`src/rtl/cpu_pkg.sv`:
```
// Shared pipeline types: default widths, the hard-wired zero register index,
// forward-source select encoding and the operand packet layout handed to EX.
package cpu_pkg;

   localparam int DATA_WIDTH_DEF = 32;
   localparam int ADDR_WIDTH_DEF = 5;
   localparam int CTRL_WIDTH_DEF = 16;

   localparam logic [ADDR_WIDTH_DEF-1:0] ZERO_REG = '0;

   typedef enum logic [1:0] {
      FWD_RF  = 2'd0,
      FWD_EX  = 2'd1,
      FWD_MEM = 2'd2,
      FWD_WB  = 2'd3
   } fwd_sel_e;

   typedef struct packed {
      logic [DATA_WIDTH_DEF-1:0] a;
      logic [DATA_WIDTH_DEF-1:0] b;
      logic [ADDR_WIDTH_DEF-1:0] rd;
      logic                      regwr;
      logic                      isload;
      logic [CTRL_WIDTH_DEF-1:0] ctrl;
   } op_packet_t;

endpackage

```
`src/rtl/operand_forward_mux.sv`:
```
// One source operand: hazard match against EX/MEM/WB, priority select, stall request.
// Combinational. OPFETCH_FORWARD_EN selects forwarding; otherwise every hazard stalls.
module operand_forward_mux
   import cpu_pkg::*;
#(
   parameter int DATA_WIDTH = DATA_WIDTH_DEF,
   parameter int ADDR_WIDTH = ADDR_WIDTH_DEF
) (
   input  logic                  use_src,
   input  logic [ADDR_WIDTH-1:0] rs,
   input  logic [DATA_WIDTH-1:0] rf_dat,
   input  logic [ADDR_WIDTH-1:0] ex_rd,
   input  logic                  ex_regwr,
   input  logic                  ex_isload,
   input  logic [DATA_WIDTH-1:0] ex_dat,
   input  logic [ADDR_WIDTH-1:0] mem_rd,
   input  logic                  mem_regwr,
   input  logic [DATA_WIDTH-1:0] mem_dat,
   input  logic [ADDR_WIDTH-1:0] wb_rd,
   input  logic                  wb_regwr,
   input  logic [DATA_WIDTH-1:0] wb_dat,
   output logic [DATA_WIDTH-1:0] op_dat,
   output logic                  stall_req
);

   logic src_live;
   logic ex_hit;
   logic mem_hit;
   logic wb_hit;

   // x0 is never a hazard and always reads as zero, as does an unused operand
   assign src_live = use_src & (rs != ADDR_WIDTH'(ZERO_REG));
   assign ex_hit   = src_live & ex_regwr  & (ex_rd  == rs);
   assign mem_hit  = src_live & mem_regwr & (mem_rd == rs);
   assign wb_hit   = src_live & wb_regwr  & (wb_rd  == rs);

`ifdef OPFETCH_FORWARD_EN
   fwd_sel_e sel;

   always_comb begin
      sel = FWD_RF;
      if (ex_hit)
         sel = FWD_EX;
      else if (mem_hit)
         sel = FWD_MEM;
      else if (wb_hit)
         sel = FWD_WB;
   end

   always_comb begin
      op_dat = '0;
      if (src_live) begin
         case (sel)
            FWD_EX:  op_dat = ex_dat;
            FWD_MEM: op_dat = mem_dat;
            FWD_WB:  op_dat = wb_dat;
            default: op_dat = rf_dat;
         endcase
      end
   end

   // A load in EX has no result yet, so only that case needs a bubble
   assign stall_req = ex_hit & ex_isload;
`else
   logic unused_fwd;

   assign unused_fwd = ^{ex_isload, ex_dat, mem_dat, wb_dat};
   assign op_dat     = src_live ? rf_dat : '0;
   assign stall_req  = ex_hit | mem_hit | wb_hit;
`endif

endmodule

```
`src/rtl/operand_fetch_stage.sv`:
```
// Operand fetch: drives RF read ports, resolves RAW hazards, registers the packet for EX
// (1 cycle accept-to-valid, packet held under ~i_OpReady). Forwarding gated by OPFETCH_FORWARD_EN.
module operand_fetch_stage
   import cpu_pkg::*;
#(
   parameter int DATA_WIDTH = DATA_WIDTH_DEF,
   parameter int ADDR_WIDTH = ADDR_WIDTH_DEF,
   parameter int CTRL_WIDTH = CTRL_WIDTH_DEF
) (
   input  logic                  i_Clock,
   input  logic                  i_Reset,
   input  logic                  i_Flush,
   input  logic                  i_InstValid,
   output logic                  o_InstReady,
   input  logic [ADDR_WIDTH-1:0] i_InstRs1,
   input  logic [ADDR_WIDTH-1:0] i_InstRs2,
   input  logic                  i_InstUseRs1,
   input  logic                  i_InstUseRs2,
   input  logic [ADDR_WIDTH-1:0] i_InstRd,
   input  logic                  i_InstRegWr,
   input  logic                  i_InstIsLoad,
   input  logic [CTRL_WIDTH-1:0] i_InstCtrl,
   output logic [ADDR_WIDTH-1:0] o_RdAddrA,
   output logic [ADDR_WIDTH-1:0] o_RdAddrB,
   input  logic [DATA_WIDTH-1:0] i_RdDataA,
   input  logic [DATA_WIDTH-1:0] i_RdDataB,
   input  logic [ADDR_WIDTH-1:0] i_ExRd,
   input  logic [ADDR_WIDTH-1:0] i_MemRd,
   input  logic [ADDR_WIDTH-1:0] i_WbRd,
   input  logic                  i_ExRegWr,
   input  logic                  i_MemRegWr,
   input  logic                  i_WbRegWr,
   input  logic                  i_ExIsLoad,
   input  logic [DATA_WIDTH-1:0] i_ExResult,
   input  logic [DATA_WIDTH-1:0] i_MemResult,
   input  logic [DATA_WIDTH-1:0] i_WbData,
   output logic                  o_OpValid,
   input  logic                  i_OpReady,
   output logic [DATA_WIDTH-1:0] o_OpA,
   output logic [DATA_WIDTH-1:0] o_OpB,
   output logic [ADDR_WIDTH-1:0] o_OpRd,
   output logic                  o_OpRegWr,
   output logic                  o_OpIsLoad,
   output logic [CTRL_WIDTH-1:0] o_OpCtrl
);

   logic [DATA_WIDTH-1:0] res_a;
   logic [DATA_WIDTH-1:0] res_b;
   logic                  stall_a;
   logic                  stall_b;
   logic                  stall;
   logic                  accept;

   logic                  op_vld_q,    op_vld_d;
   logic [DATA_WIDTH-1:0] op_a_q,      op_a_d;
   logic [DATA_WIDTH-1:0] op_b_q,      op_b_d;
   logic [ADDR_WIDTH-1:0] op_rd_q,     op_rd_d;
   logic                  op_regwr_q,  op_regwr_d;
   logic                  op_isload_q, op_isload_d;
   logic [CTRL_WIDTH-1:0] op_ctrl_q,   op_ctrl_d;

   assign o_RdAddrA = i_InstRs1;
   assign o_RdAddrB = i_InstRs2;

   operand_forward_mux #(.DATA_WIDTH(DATA_WIDTH), .ADDR_WIDTH(ADDR_WIDTH)) u_fwd_a (
      .use_src  (i_InstUseRs1),
      .rs       (i_InstRs1),
      .rf_dat   (i_RdDataA),
      .ex_rd    (i_ExRd),
      .ex_regwr (i_ExRegWr),
      .ex_isload(i_ExIsLoad),
      .ex_dat   (i_ExResult),
      .mem_rd   (i_MemRd),
      .mem_regwr(i_MemRegWr),
      .mem_dat  (i_MemResult),
      .wb_rd    (i_WbRd),
      .wb_regwr (i_WbRegWr),
      .wb_dat   (i_WbData),
      .op_dat   (res_a),
      .stall_req(stall_a)
   );

   operand_forward_mux #(.DATA_WIDTH(DATA_WIDTH), .ADDR_WIDTH(ADDR_WIDTH)) u_fwd_b (
      .use_src  (i_InstUseRs2),
      .rs       (i_InstRs2),
      .rf_dat   (i_RdDataB),
      .ex_rd    (i_ExRd),
      .ex_regwr (i_ExRegWr),
      .ex_isload(i_ExIsLoad),
      .ex_dat   (i_ExResult),
      .mem_rd   (i_MemRd),
      .mem_regwr(i_MemRegWr),
      .mem_dat  (i_MemResult),
      .wb_rd    (i_WbRd),
      .wb_regwr (i_WbRegWr),
      .wb_dat   (i_WbData),
      .op_dat   (res_b),
      .stall_req(stall_b)
   );

   // Ready never looks at i_InstValid, keeping the handshake free of comb loops
   assign stall       = stall_a | stall_b;
   assign o_InstReady = ~stall & ~i_Flush & (~op_vld_q | i_OpReady);
   assign accept      = i_InstValid & o_InstReady;

   always_comb begin
      op_vld_d    = op_vld_q;
      op_a_d      = op_a_q;
      op_b_d      = op_b_q;
      op_rd_d     = op_rd_q;
      op_regwr_d  = op_regwr_q;
      op_isload_d = op_isload_q;
      op_ctrl_d   = op_ctrl_q;
      if (accept) begin
         op_a_d      = res_a;
         op_b_d      = res_b;
         op_rd_d     = i_InstRd;
         op_regwr_d  = i_InstRegWr;
         op_isload_d = i_InstIsLoad;
         op_ctrl_d   = i_InstCtrl;
      end
      if (i_Flush)
         op_vld_d = 1'b0;
      else if (accept)
         op_vld_d = 1'b1;
      else if (op_vld_q & i_OpReady)
         op_vld_d = 1'b0;
   end

   always_ff @(posedge i_Clock) begin
      if (i_Reset) begin
         op_vld_q    <= 1'b0;
         op_a_q      <= '0;
         op_b_q      <= '0;
         op_rd_q     <= '0;
         op_regwr_q  <= 1'b0;
         op_isload_q <= 1'b0;
         op_ctrl_q   <= '0;
      end else begin
         op_vld_q    <= op_vld_d;
         op_a_q      <= op_a_d;
         op_b_q      <= op_b_d;
         op_rd_q     <= op_rd_d;
         op_regwr_q  <= op_regwr_d;
         op_isload_q <= op_isload_d;
         op_ctrl_q   <= op_ctrl_d;
      end
   end

   assign o_OpValid  = op_vld_q;
   assign o_OpA      = op_a_q;
   assign o_OpB      = op_b_q;
   assign o_OpRd     = op_rd_q;
   assign o_OpRegWr  = op_regwr_q;
   assign o_OpIsLoad = op_isload_q;
   assign o_OpCtrl   = op_ctrl_q;

endmodule

```
`config.mk`:
```
export PLATFORM = asap7
export DESIGN_NAME = operand_fetch_stage
export DESIGN_NICKNAME = d
export VERILOG_FILES = /design/src/rtl/cpu_pkg.sv /design/src/rtl/operand_forward_mux.sv /design/src/rtl/operand_fetch_stage.sv
export SDC_FILE = /design/constraint.sdc
export NUM_CORES = 1
export LEC_CHECK = 0
export ABC_AREA = 1
export BUFFER_PORTS_ARGS = -buffer_cell BUFx2_ASAP7_75t_R
export CAP_MARGIN = 40
export CORE_ASPECT_RATIO = 0.6
export CORE_MARGIN = 1
export CORE_UTILIZATION = 45
export CORNER = BC
export DETAILED_ROUTE_END_ITERATION = 8
export PLACE_DENSITY = 0.85
export SYNTH_ARGS = -nofsm -noshare
export SYNTH_HDL_FRONTEND = slang
export SYNTH_SLANG_ARGS = --single-unit
```
`constraint.sdc`:
```
# times in ps, capacitances in fF
create_clock -name i_Clock -period 210 [get_ports i_Clock]
set_input_delay 10.5 -clock i_Clock [delete_from_list [all_inputs] [get_ports i_Clock]]
set_output_delay 10.5 -clock i_Clock [all_outputs]
set_load 0.5 [all_outputs]
```
==> results of run 1 <==
## cell families (layout without fill, tap and decap cells)
| kind of cell | after synthesis | count (layout) | synth area share (%) |
|---|---|---|---|
| buf+inv | 146 | 569 | 11.9 |
| simple gates | 285 | 285 | 40.2 |
| xor+xnor | 30 | 30 | 5.59 |
| compound gates | 94 | 94 | 12.7 |
| flops | 88 | 88 | 29.7 |
## power by group through the flow
stage,registers [uW],logic [uW],clock network [uW]
2_1_floorplan,740,469,0
3_3_place_gp,742,589,0
3_5_place_dp,743,594,0
4_1_cts,720,675,412
5_1_grt,722,715,428
6_report,720,687,408
## worst max-delay path, delay by kind of cell, from the launching register on
kind / cells / cell delay [ps]
compound gates: 2 / 21
buf+inv: 4 / 67
flops: 1 / 40
simple gates: 4 / 60
## cell usage after synthesis
cell type,number
INVx1,100
DFFHQNx1,88
OAI21x1,81
AND2x2,74
NOR2x2,72
AND2x4,70
BUFx2,28
NAND2x1,23
XOR2x2,20
NOR2x1,19
NAND3x1,15
AOI21x1,12
BUFx12f,11
XNOR2x2,8
BUFx6f,6
AND3x1,4
NOR3x1,4
XNOR2x1,2
BUFx3,1
NAND3x2,1
OA21x2,1
OR2x2,1
OR3x1,1
OR4x1,1
## per-stage QoR
| stage | total power, uW | instances |
|---|---|---|
| 6_report | 1810 | 1144 |
| 5_1_grt | 1870 | 1144 |
| 4_1_cts | 1810 | 1130 |
| 3_5_place_dp | 1340 | 927 |
| 3_3_place_gp | 1330 | 927 |
| 2_1_floorplan | 1210 | 643 |
## area by class of cell
type                       instances  area (um^2)  share of cell area, %
multi-input combinational        409         50.6                   42.4
clock inverter                     4        0.335                  0.281
sequential                        88         25.7                   21.5
timing repair buffer             455         34.6                   29.0
tap                               78         2.27                   1.91
inverter                         100         4.40                   3.69
clock buffer                      10         1.36                   1.14
## sequential cells by signal, summed over array words and instances (netlist names)
register	flops
o_OpIsLoad	1
o_OpValid	1
o_OpA	32
o_OpCtrl	16
o_OpRegWr	1
o_OpRd	5
o_OpB	32
## routing by layer
metal / wire length [um] / GRT usage, % / share of wire, %
M2: 729 / 21.4 / 35
M3: 1010 / 20.8 / 48
M4: 298 / 5.59 / 14
M5: 70 / 2.24 / 3.3
M6: 0 / 0 / 0
M7: 0 / 0 / 0
## what timing repair did
action,in CTS,in global routing
endpoints found under the setup margin,0,4
setup buffers,0,3
hold buffers,189,10
hold endpoints to repair,88,10
## worst max-delay path by stage
stage / end / from / slack, ps
6_report: o_OpCtrl[5] / o_OpValid / 8
5_1_grt: o_OpCtrl[8] / o_OpValid / -1
4_1_cts: o_OpCtrl[15] / o_OpValid / 8
3_5_place_dp: o_OpA[16] / i_InstRs2[4] / -5
3_3_place_gp: o_OpA[17] / i_InstRs2[4] / -6
2_1_floorplan: o_OpB[29] / o_OpValid / 31
==> summary.md, run 1 <==
| Metric | Value |
|---|---|
| Number of nets in the finished design | 1282 |
| Clock Pin Slew Worst Setup and Hold Paths | 20 ps |
| Remaining Overflow, GRT | 0 |
| Worst slew pin tran | 70.5 ps |
| Area post-placement | 103 um^2 |
| Path depth of the worst reg2reg path | 10 |
| Final worst-path cycle share | 96.4% |
| Run status | completed |
| Avg Synthesized Cell Area | 0.135 um^2 |
| Combinational power share | 37.9% |
| Number of cells on the worst hold path | 5 |
| Number of input and output port buffers inserted | 220 |
| Area overhead of the layout relative to synthesis | 37.8% |
| H-Tree Level Count | 3 |
| Chain of cells forming the critical path | OR2x2 -> AND2x2 -> INVx1 -> AOI21x1 -> NAND3x2 -> BUFx6f -> BUFx6f -> OAI21x1 -> BUFx2 -> NOR2x2 |
| Final setup violation count | 0 |
| Share of cells above drive strength 1 | 67.3% |
| Total Die Area | 254 um^2 |
| Pre-CTS setup slack | -4.70 ps |
| Most common cell after layout, fill and taps aside | BUFx2 |
| Share of the synthesized area in the top cell type | 29.7% |
| Register-to-register setup slack | 8 ps |
| Worst path max stage delay | 40 ps |
| Seq/Total Area, Yosys | 29.7% |
| CTS max path bufs | 2 |
| Iteration-0 DRC count of the detailed router | 127 |
| Cell occurring most often along the worst timing path | BUFx6f |
| Cell type contributing the most total cell area after synthesis | DFFHQNx1 |
| RR Startpoint | o_OpValid |
| Data required time at the worst endpoint | 253 ps |
| Kind of path behind the tightest hold check | in -> reg |
| Cell Int Power | 1250 uW |
| Width of the chip | 19.9 um |
| Worst IR Drop VDD | 4040 uV |
| Final core utilization | 63.4% |
| Via Count | 6749 |
| Switching power | 561 uW |
| Sequential Power Share | 39.7% |
| Total detailed-routing wirelength | 2.10 mm |
| Library cells used by synthesis | 24 |
| RSZ-0062 raised after global routing | true |
| Global-route wire length before repair | 3.33 mm |
| Critical setup path kind | reg -> reg |
| Dominant cells by area after synthesis | DFFHQNx1, NOR2x2, AND2x4 |
| Final-layout setup total negative slack | 0 ps |
| Flip-flop and latch count after synthesis | 88 |
| Insertion delay to the later sink of the worst-skew pair | 48 ps |
| Post-synthesis instance total | 643 |
| Post-synthesis instance area | 86.5 um^2 |
| Initial core utilization | 46.0% |
| Routed WL per cell | 1.84 um |
| Pin count of the biggest net entering global routing | 34 |
| Iteration count of the initial detailed-routing pass | 4 |
| Filler cell count | 845 |
| Most frequent cells in the layout | BUFx2, INVx1, DFFHQNx1 |
| Slowest-stage cell, CP | DFFHQNx1 |
| Tightest slew margin relative to the limit | 78.0% |
| Placeable core region | 188 um^2 |
| Endpoint of the worst hold-timing path | o_OpIsLoad |
| Category of the worst setup path capture point | register |
| Number of global-route vias before repair | 6867 |
| Net switching fraction of the power | 30.9% |
| Post-Route Hold Slack | 2.29 ps |
| Antenna Cells | 0 |
| Worst setup margin | 7.57 ps |
| Post-DR vias/cell | 5.90 |
| Critical R2R Capture | o_OpCtrl[5] |
| Sum of net half-perimeters after detailed placement | 1.43 mm |
| CP startpoint kind | register |
| Antenna violation net count after detailed routing | 0 |
| Setup skew after layout | 2.37 ps |
| Max-capacitance violation count | 0 |
| WP data arrival | 245 ps |
| Summed area of non-filler cells in the final layout | 119 um^2 |
| Clock buffer count from CTS | 9 |
| Highest attainable clock frequency | 4940 MHz |
| Pwr Density | 15200 nW/um^2 |
| Overall routing resource usage | 10.3% |
| Number of nets in the synthesized netlist | 862 |
| Routability congestion estimate | 0.558 |
| Residual DRC | 0 |
| Top Ports | 318 |
| Row count | 39 |
| Total count of max-transition violations in the final report | 0 |
| Start point of the worst min-delay path | i_InstIsLoad |
| CTS tree | done |
| Cells resized by post-CTS repair | 0 |
| Synth warnings | 1 |
| Clock share of power | 22.5% |
| Root Driver | BUFx4 |
| Crit path time final | 202 ps |
| Final Hold Violating Endpoints | 0 |
| CTS sink cnt | 88 |
| Leakage power | 0.0828 uW |
| CP max FO | 13 |
| Die H | 12.7 um |
(Power assumes the default switching activity.)
==> run 2, diff against run 1 <==
--- a/config.mk
+++ b/config.mk
@@ -6,7 +6,7 @@
 export NUM_CORES = 1
 export LEC_CHECK = 0
 export ABC_AREA = 1
-export BUFFER_PORTS_ARGS = -buffer_cell BUFx2_ASAP7_75t_R
+export BUFFER_PORTS_ARGS = -buffer_cell BUFx4_ASAP7_75t_R
 export CAP_MARGIN = 40
 export CORE_ASPECT_RATIO = 0.6
 export CORE_MARGIN = 1
==> run 2 against run 1 <==
Compared with the run above: via count shrank 5.3%; die area is the same; cell count decreased by 5.8%; largest cell class unchanged.
==> summary.md, run 2 (synthesis results as in run 1) <==
| Metric | Value |
|---|---|
| Run status | completed |
| Placeable core region | 188 um^2 |
| Worst path max stage delay | 41 ps |
| Initial core utilization | 46.0% |
| Setup skew after layout | 2.70 ps |
| Worst slew pin tran | 75.7 ps |
| Root Driver | BUFx4 |
| Tightest slew margin relative to the limit | 76.3% |
| Leakage power | 0.0876 uW |
| Antenna Cells | 0 |
| Net switching fraction of the power | 30.6% |
| Summed area of non-filler cells in the final layout | 121 um^2 |
| Final-layout setup total negative slack | 0 ps |
| Overall power | 1880 uW |
| Number of input and output port buffers inserted | 220 |
| Most frequent cells in the layout | BUFx4, BUFx2, INVx1 |
| Area overhead of the layout relative to synthesis | 40.4% |
| Kind of path behind the tightest hold check | in -> reg |
| Combinational power share | 38.1% |
| Final Hold Violating Endpoints | 0 |
| Routed WL per cell | 1.83 um |
| Sum of net half-perimeters after detailed placement | 1.46 mm |
| Clock share of power | 23.7% |
| Worst IR Drop VDD | 6020 uV |
| CP max FO | 9 |
| Insertion delay to the later sink of the worst-skew pair | 49 ps |
| CTS tree | done |
| Total Die Area | 254 um^2 |
| WP data arrival | 187 ps |
| Slowest-stage cell, CP | DFFHQNx1 |
| Number of buffer and inverter stages on the critical path | 2 |
| Cell family with the largest share of critical-path delay | simple AND/OR/NAND/NOR gates |
| H-Tree Level Count | 3 |
| Share of cells above drive strength 1 | 65.1% |
| Max-capacitance violation count | 0 |
| Post-DR vias/cell | 5.93 |
| Switching power | 575 uW |
| Iteration-0 DRC count of the detailed router | 53 |
| Number of nets in the finished design | 1214 |
| Final worst-path cycle share | 94.2% |
| Clock buffer count from CTS | 9 |
| Area post-placement | 109 um^2 |
| Number of global-route vias before repair | 6522 |
| RSZ-0062 raised after global routing | false |
| Total count of max-transition violations in the final report | 0 |
| Top Ports | 318 |
| Remaining Overflow, GRT | 0 |
| Highest attainable clock frequency | 5060 MHz |
| CTS max path bufs | 2 |
| Iteration count of the initial detailed-routing pass | 3 |
| Die H | 12.7 um |
| Filler cell count | 797 |
| CTS sink cnt | 88 |
| Total detailed-routing wirelength | 1.98 mm |
| Final setup violation count | 0 |
| Residual DRC | 0 |
| Clock Pin Slew Worst Setup and Hold Paths | 24 ps |
| Overall routing resource usage | 9.60% |
| Antenna violation net count after detailed routing | 0 |
| Pwr Density | 15500 nW/um^2 |
| Row count | 39 |
| Worst setup margin | 12.2 ps |
| Cell Int Power | 1310 uW |
| Data required time at the worst endpoint | 200 ps |
| CP startpoint kind | register |
| Pre-CTS setup slack | -0.783 ps |
| Category of the worst setup path capture point | primary output |
| Chain of cells forming the critical path | OR2x2 -> AND2x2 -> NAND2x1 -> NOR2x1 -> BUFx6f -> BUFx4 |
| Width of the chip | 19.9 um |
| Sequential Power Share | 38.2% |
| Most common cell after layout, fill and taps aside | BUFx4 |
| Global-route wire length before repair | 3.14 mm |
| Pin count of the biggest net entering global routing | 34 |
| Routability congestion estimate | 0.550 |
| Critical setup path kind | reg -> out |
| Crit path time final | 198 ps |
| Via Count | 6394 |
run 2: layer usage:
metal	global-route usage, %	wire length, um	vias up
M7	0	0	-
M5	2.27	72	0
M2	21.3	728	3267
M3	17.7	867	421
M6	0	0	0
M4	5.98	308	99
M1	-	-	2607
run 2: what timing repair did:
action                                  in CTS  in global routing
setup buffers                                0                  9
endpoints found under the setup margin       0                  2
hold buffers                               125                  4
endpoints found under the hold margin       88                  4
resized for setup                            0                  1
run 2: final cells by class:
| type | instances | area (um^2) | share of cell area, % |
|---|---|---|---|
| timing repair buffer | 387 | 36.3 | 29.9 |
| inverter | 100 | 4.40 | 3.63 |
| clock inverter | 5 | 0.773 | 0.636 |
| clock buffer | 11 | 1.39 | 1.14 |
| sequential | 88 | 25.7 | 21.1 |
| multi-input combinational | 409 | 50.6 | 41.7 |
| tap | 78 | 2.27 | 1.87 |
run 2: through the flow:
| stage | hold slack [ps] | utilization, % | instances |
|---|---|---|---|
| floorplan | 15.1 | - | 643 |
| global route | 0.340 | 64.5 | 1078 |
| detailed placement | 33.0 | 57.9 | 924 |
| global placement | 32.7 | 57.9 | 924 |
| finish | 1.90 | 64.5 | 1078 |
| CTS | 0.605 | 63.9 | 1065 |
run 2: power by group through the flow:
| stage | Clock (uW) | Sequential (uW) | Combinational, uW |
|---|---|---|---|
| 2_1_floorplan | 0 | 740 | 469 |
| 3_3_place_gp | 0 | 742 | 651 |
| 3_5_place_dp | 0 | 743 | 657 |
| 4_1_cts | 452 | 719 | 707 |
| 5_1_grt | 469 | 721 | 745 |
| 6_report | 445 | 719 | 717 |
run 2: path summary, 6_finish.rpt:
check        slack, ps            from  cells after the start            to
max reg2reg         13       o_OpValid                     10     o_OpB[22]
max                 12       o_OpValid                      6   o_InstReady
min                  2  i_InstCtrl[11]                      5  o_OpCtrl[11]
min reg2reg         48       o_OpB[19]                      2     o_OpB[19]
run 2: worst min-delay path, stage by stage:
cell and delay (ps):
BUFx2 11, BUFx4 17, BUFx2 13, OAI21x1 9, NOR2x2 6
==> run 3, diff against run 2 <==
--- a/config.mk
+++ b/config.mk
@@ -13,6 +13,8 @@
 export CORE_UTILIZATION = 45
 export CORNER = BC
 export DETAILED_ROUTE_END_ITERATION = 8
+export GPL_TIMING_DRIVEN = 0
+export HOLD_SLACK_MARGIN = 2.0
 export PLACE_DENSITY = 0.85
 export SYNTH_ARGS = -nofsm -noshare
 export SYNTH_HDL_FRONTEND = slang
==> run 3 against run 2 <==
Compared with the run above: setup slack lost 4.8 ps; first-iteration DRC count up 25%; wire length rose by 6.9%; combinational power grew 4.6%; sequential share of layout area shrank 0.71 points; count of clock-buffer cells in the layout is the same; critical path depth increased by 4; largest cell class unchanged.
==> summary.md, run 3 (synthesis results as in run 1) <==
| Metric | Value |
|---|---|
| Run status | completed |
| Iteration count of the initial detailed-routing pass | 4 |
| Final worst-path cycle share | 96.5% |
| Number of input and output port buffers inserted | 220 |
| Final setup violation count | 0 |
| Root Driver | BUFx4 |
| Total count of max-transition violations in the final report | 0 |
| Crit path time final | 203 ps |
| RSZ-0062 raised after global routing | false |
| Worst setup margin | 7.35 ps |
| Critical setup path kind | reg -> reg |
| Start point of the critical path | o_OpValid |
| Filler cell count | 815 |
| Sum of net half-perimeters after detailed placement | 1.52 mm |
| Post-DR vias/cell | 5.81 |
| Pwr Density | 15000 nW/um^2 |
| Remaining Overflow, GRT | 0 |
| Final Hold Violating Endpoints | 0 |
| CTS tree | done |
| Pre-CTS setup slack | -10.1 ps |
| Total detailed-routing wirelength | 2.11 mm |
| Kind of path behind the tightest hold check | in -> reg |
| Share of cells above drive strength 1 | 66.6% |
| Antenna violation net count after detailed routing | 0 |
| Worst IR Drop VDD | 4510 uV |
| CTS sink cnt | 88 |
| M4 wirelength from detailed routing | 308 um |
| Iteration-0 DRC count of the detailed router | 66 |
| Start point of the worst min-delay path | i_RdDataB[26] |
| Highest attainable clock frequency | 4930 MHz |
| Antenna Cells | 0 |
| Placeable core region | 188 um^2 |
| Number of global-route vias before repair | 6513 |
| Data required time at the worst endpoint | 252 ps |
| CP max FO | 10 |
| Total Die Area | 254 um^2 |
| Number of cells on the worst hold path | 5 |
| Routed length on M3 | 948 um |
| Routed WL per cell | 1.88 um |
| Worst slew pin tran | 56.6 ps |
| Path depth of the worst reg2reg path | 10 |
| RR Startpoint | o_OpValid |
| Leakage power | 0.0909 uW |
| Number of nets in the finished design | 1262 |
| Setup skew after layout | 2.84 ps |
| CP startpoint kind | register |
| Most frequent cells in the layout | BUFx4, BUFx2, INVx1 |
| Via Count | 6537 |
| Residual DRC | 0 |
| Overall routing resource usage | 10.2% |
| Max-capacitance violation count | 0 |
| Cell count after placement | 941 |
| Row count | 39 |
| H-Tree Level Count | 3 |
| Category of the worst setup path capture point | register |
| Insertion delay to the later sink of the worst-skew pair | 49 ps |
| Pin count of the biggest net entering global routing | 17 |
| Tightest slew margin relative to the limit | 82.3% |
| Post-Route Hold Slack | 3.89 ps |
| Cell Count, Final, Fillers Out | 1126 |
| Routability congestion estimate | 0.549 |
| Initial core utilization | 46.0% |
| Global-route wire length before repair | 3.26 mm |
| CTS max path bufs | 2 |
| Wire length on M2 | 783 um |
| Top Ports | 318 |
| Clock buffer count from CTS | 9 |
| Area overhead of the layout relative to synthesis | 45.3% |
| Most common cell after layout, fill and taps aside | BUFx4 |
| Die H | 12.7 um |
| Width of the chip | 19.9 um |
| Clock Pin Slew Worst Setup and Hold Paths | 22 ps |
| WP data arrival | 245 ps |
## run 3: worst paths after layout
kind / to / slack (ps)
worst max-delay path: o_OpRegWr / 7
worst min-delay path: o_OpB[26] / 4
worst max register to register: o_OpRegWr / 7
worst min register to register: o_OpA[0] / 48
## run 3: layer usage
metal	part of all wire [%]	global-route usage [%]	vias up
M7	0	0	-
M1	-	-	2702
M6	0	0	0
M4	15	6.03	98
M3	45	19.1	410
M2	37	22.6	3327
M5	3.5	2.30	0
## run 3: per-stage QoR
stage,total power [uW],util [%],instance area [um^2],setup TNS (ps)
6_report,1890,66.8,126,0
5_1_grt,1940,66.8,126,0
4_1_cts,1890,66.0,124,0
3_5_place_dp,1420,59.1,111,-484
3_3_place_gp,1420,59.1,111,-309
2_1_floorplan,1210,-,86.5,0
## run 3: what timing repair did
action | CTS | global route
setup buffers | 2 | 0
gates resized for setup | 3 | 0
hold buffers | 148 | 19
endpoints found under the hold margin | 88 | 19
setup endpoints to repair | 1 | 0
## run 3: layout make-up
cell class	instances	area [um^2]	share of cell area (%)
Multi-Input combinational cell	409	50.6	40.3
Timing Repair Buffer	389	34.8	27.7
Sequential cell	88	25.7	20.4
Buffer	46	5.95	4.73
Inverter	100	4.37	3.48
Tap cell	78	2.27	1.81
Clock buffer	11	1.22	0.974
Clock inverter	5	0.802	0.638
## run 3: where the power goes
group | total (uW) | internal, uW | leakage (uW) | switching, uW
combinational | 750 | 452 | 0.0751 | 298
clock | 423 | 165 | 0.00145 | 258
sequential | 719 | 688 | 0.0143 | 31.4
## run 3: worst max-delay path, cell delays in order, from the launching register on
cell      delay [ps]
DFFHQNx1          40
OR2x2             20
AND2x2            18
INVx1              8
AOI21x1           11
NAND3x2           18
BUFx6f            20
BUFx6f            20
OAI21x1            9
BUFx2             19
NOR2x2             6
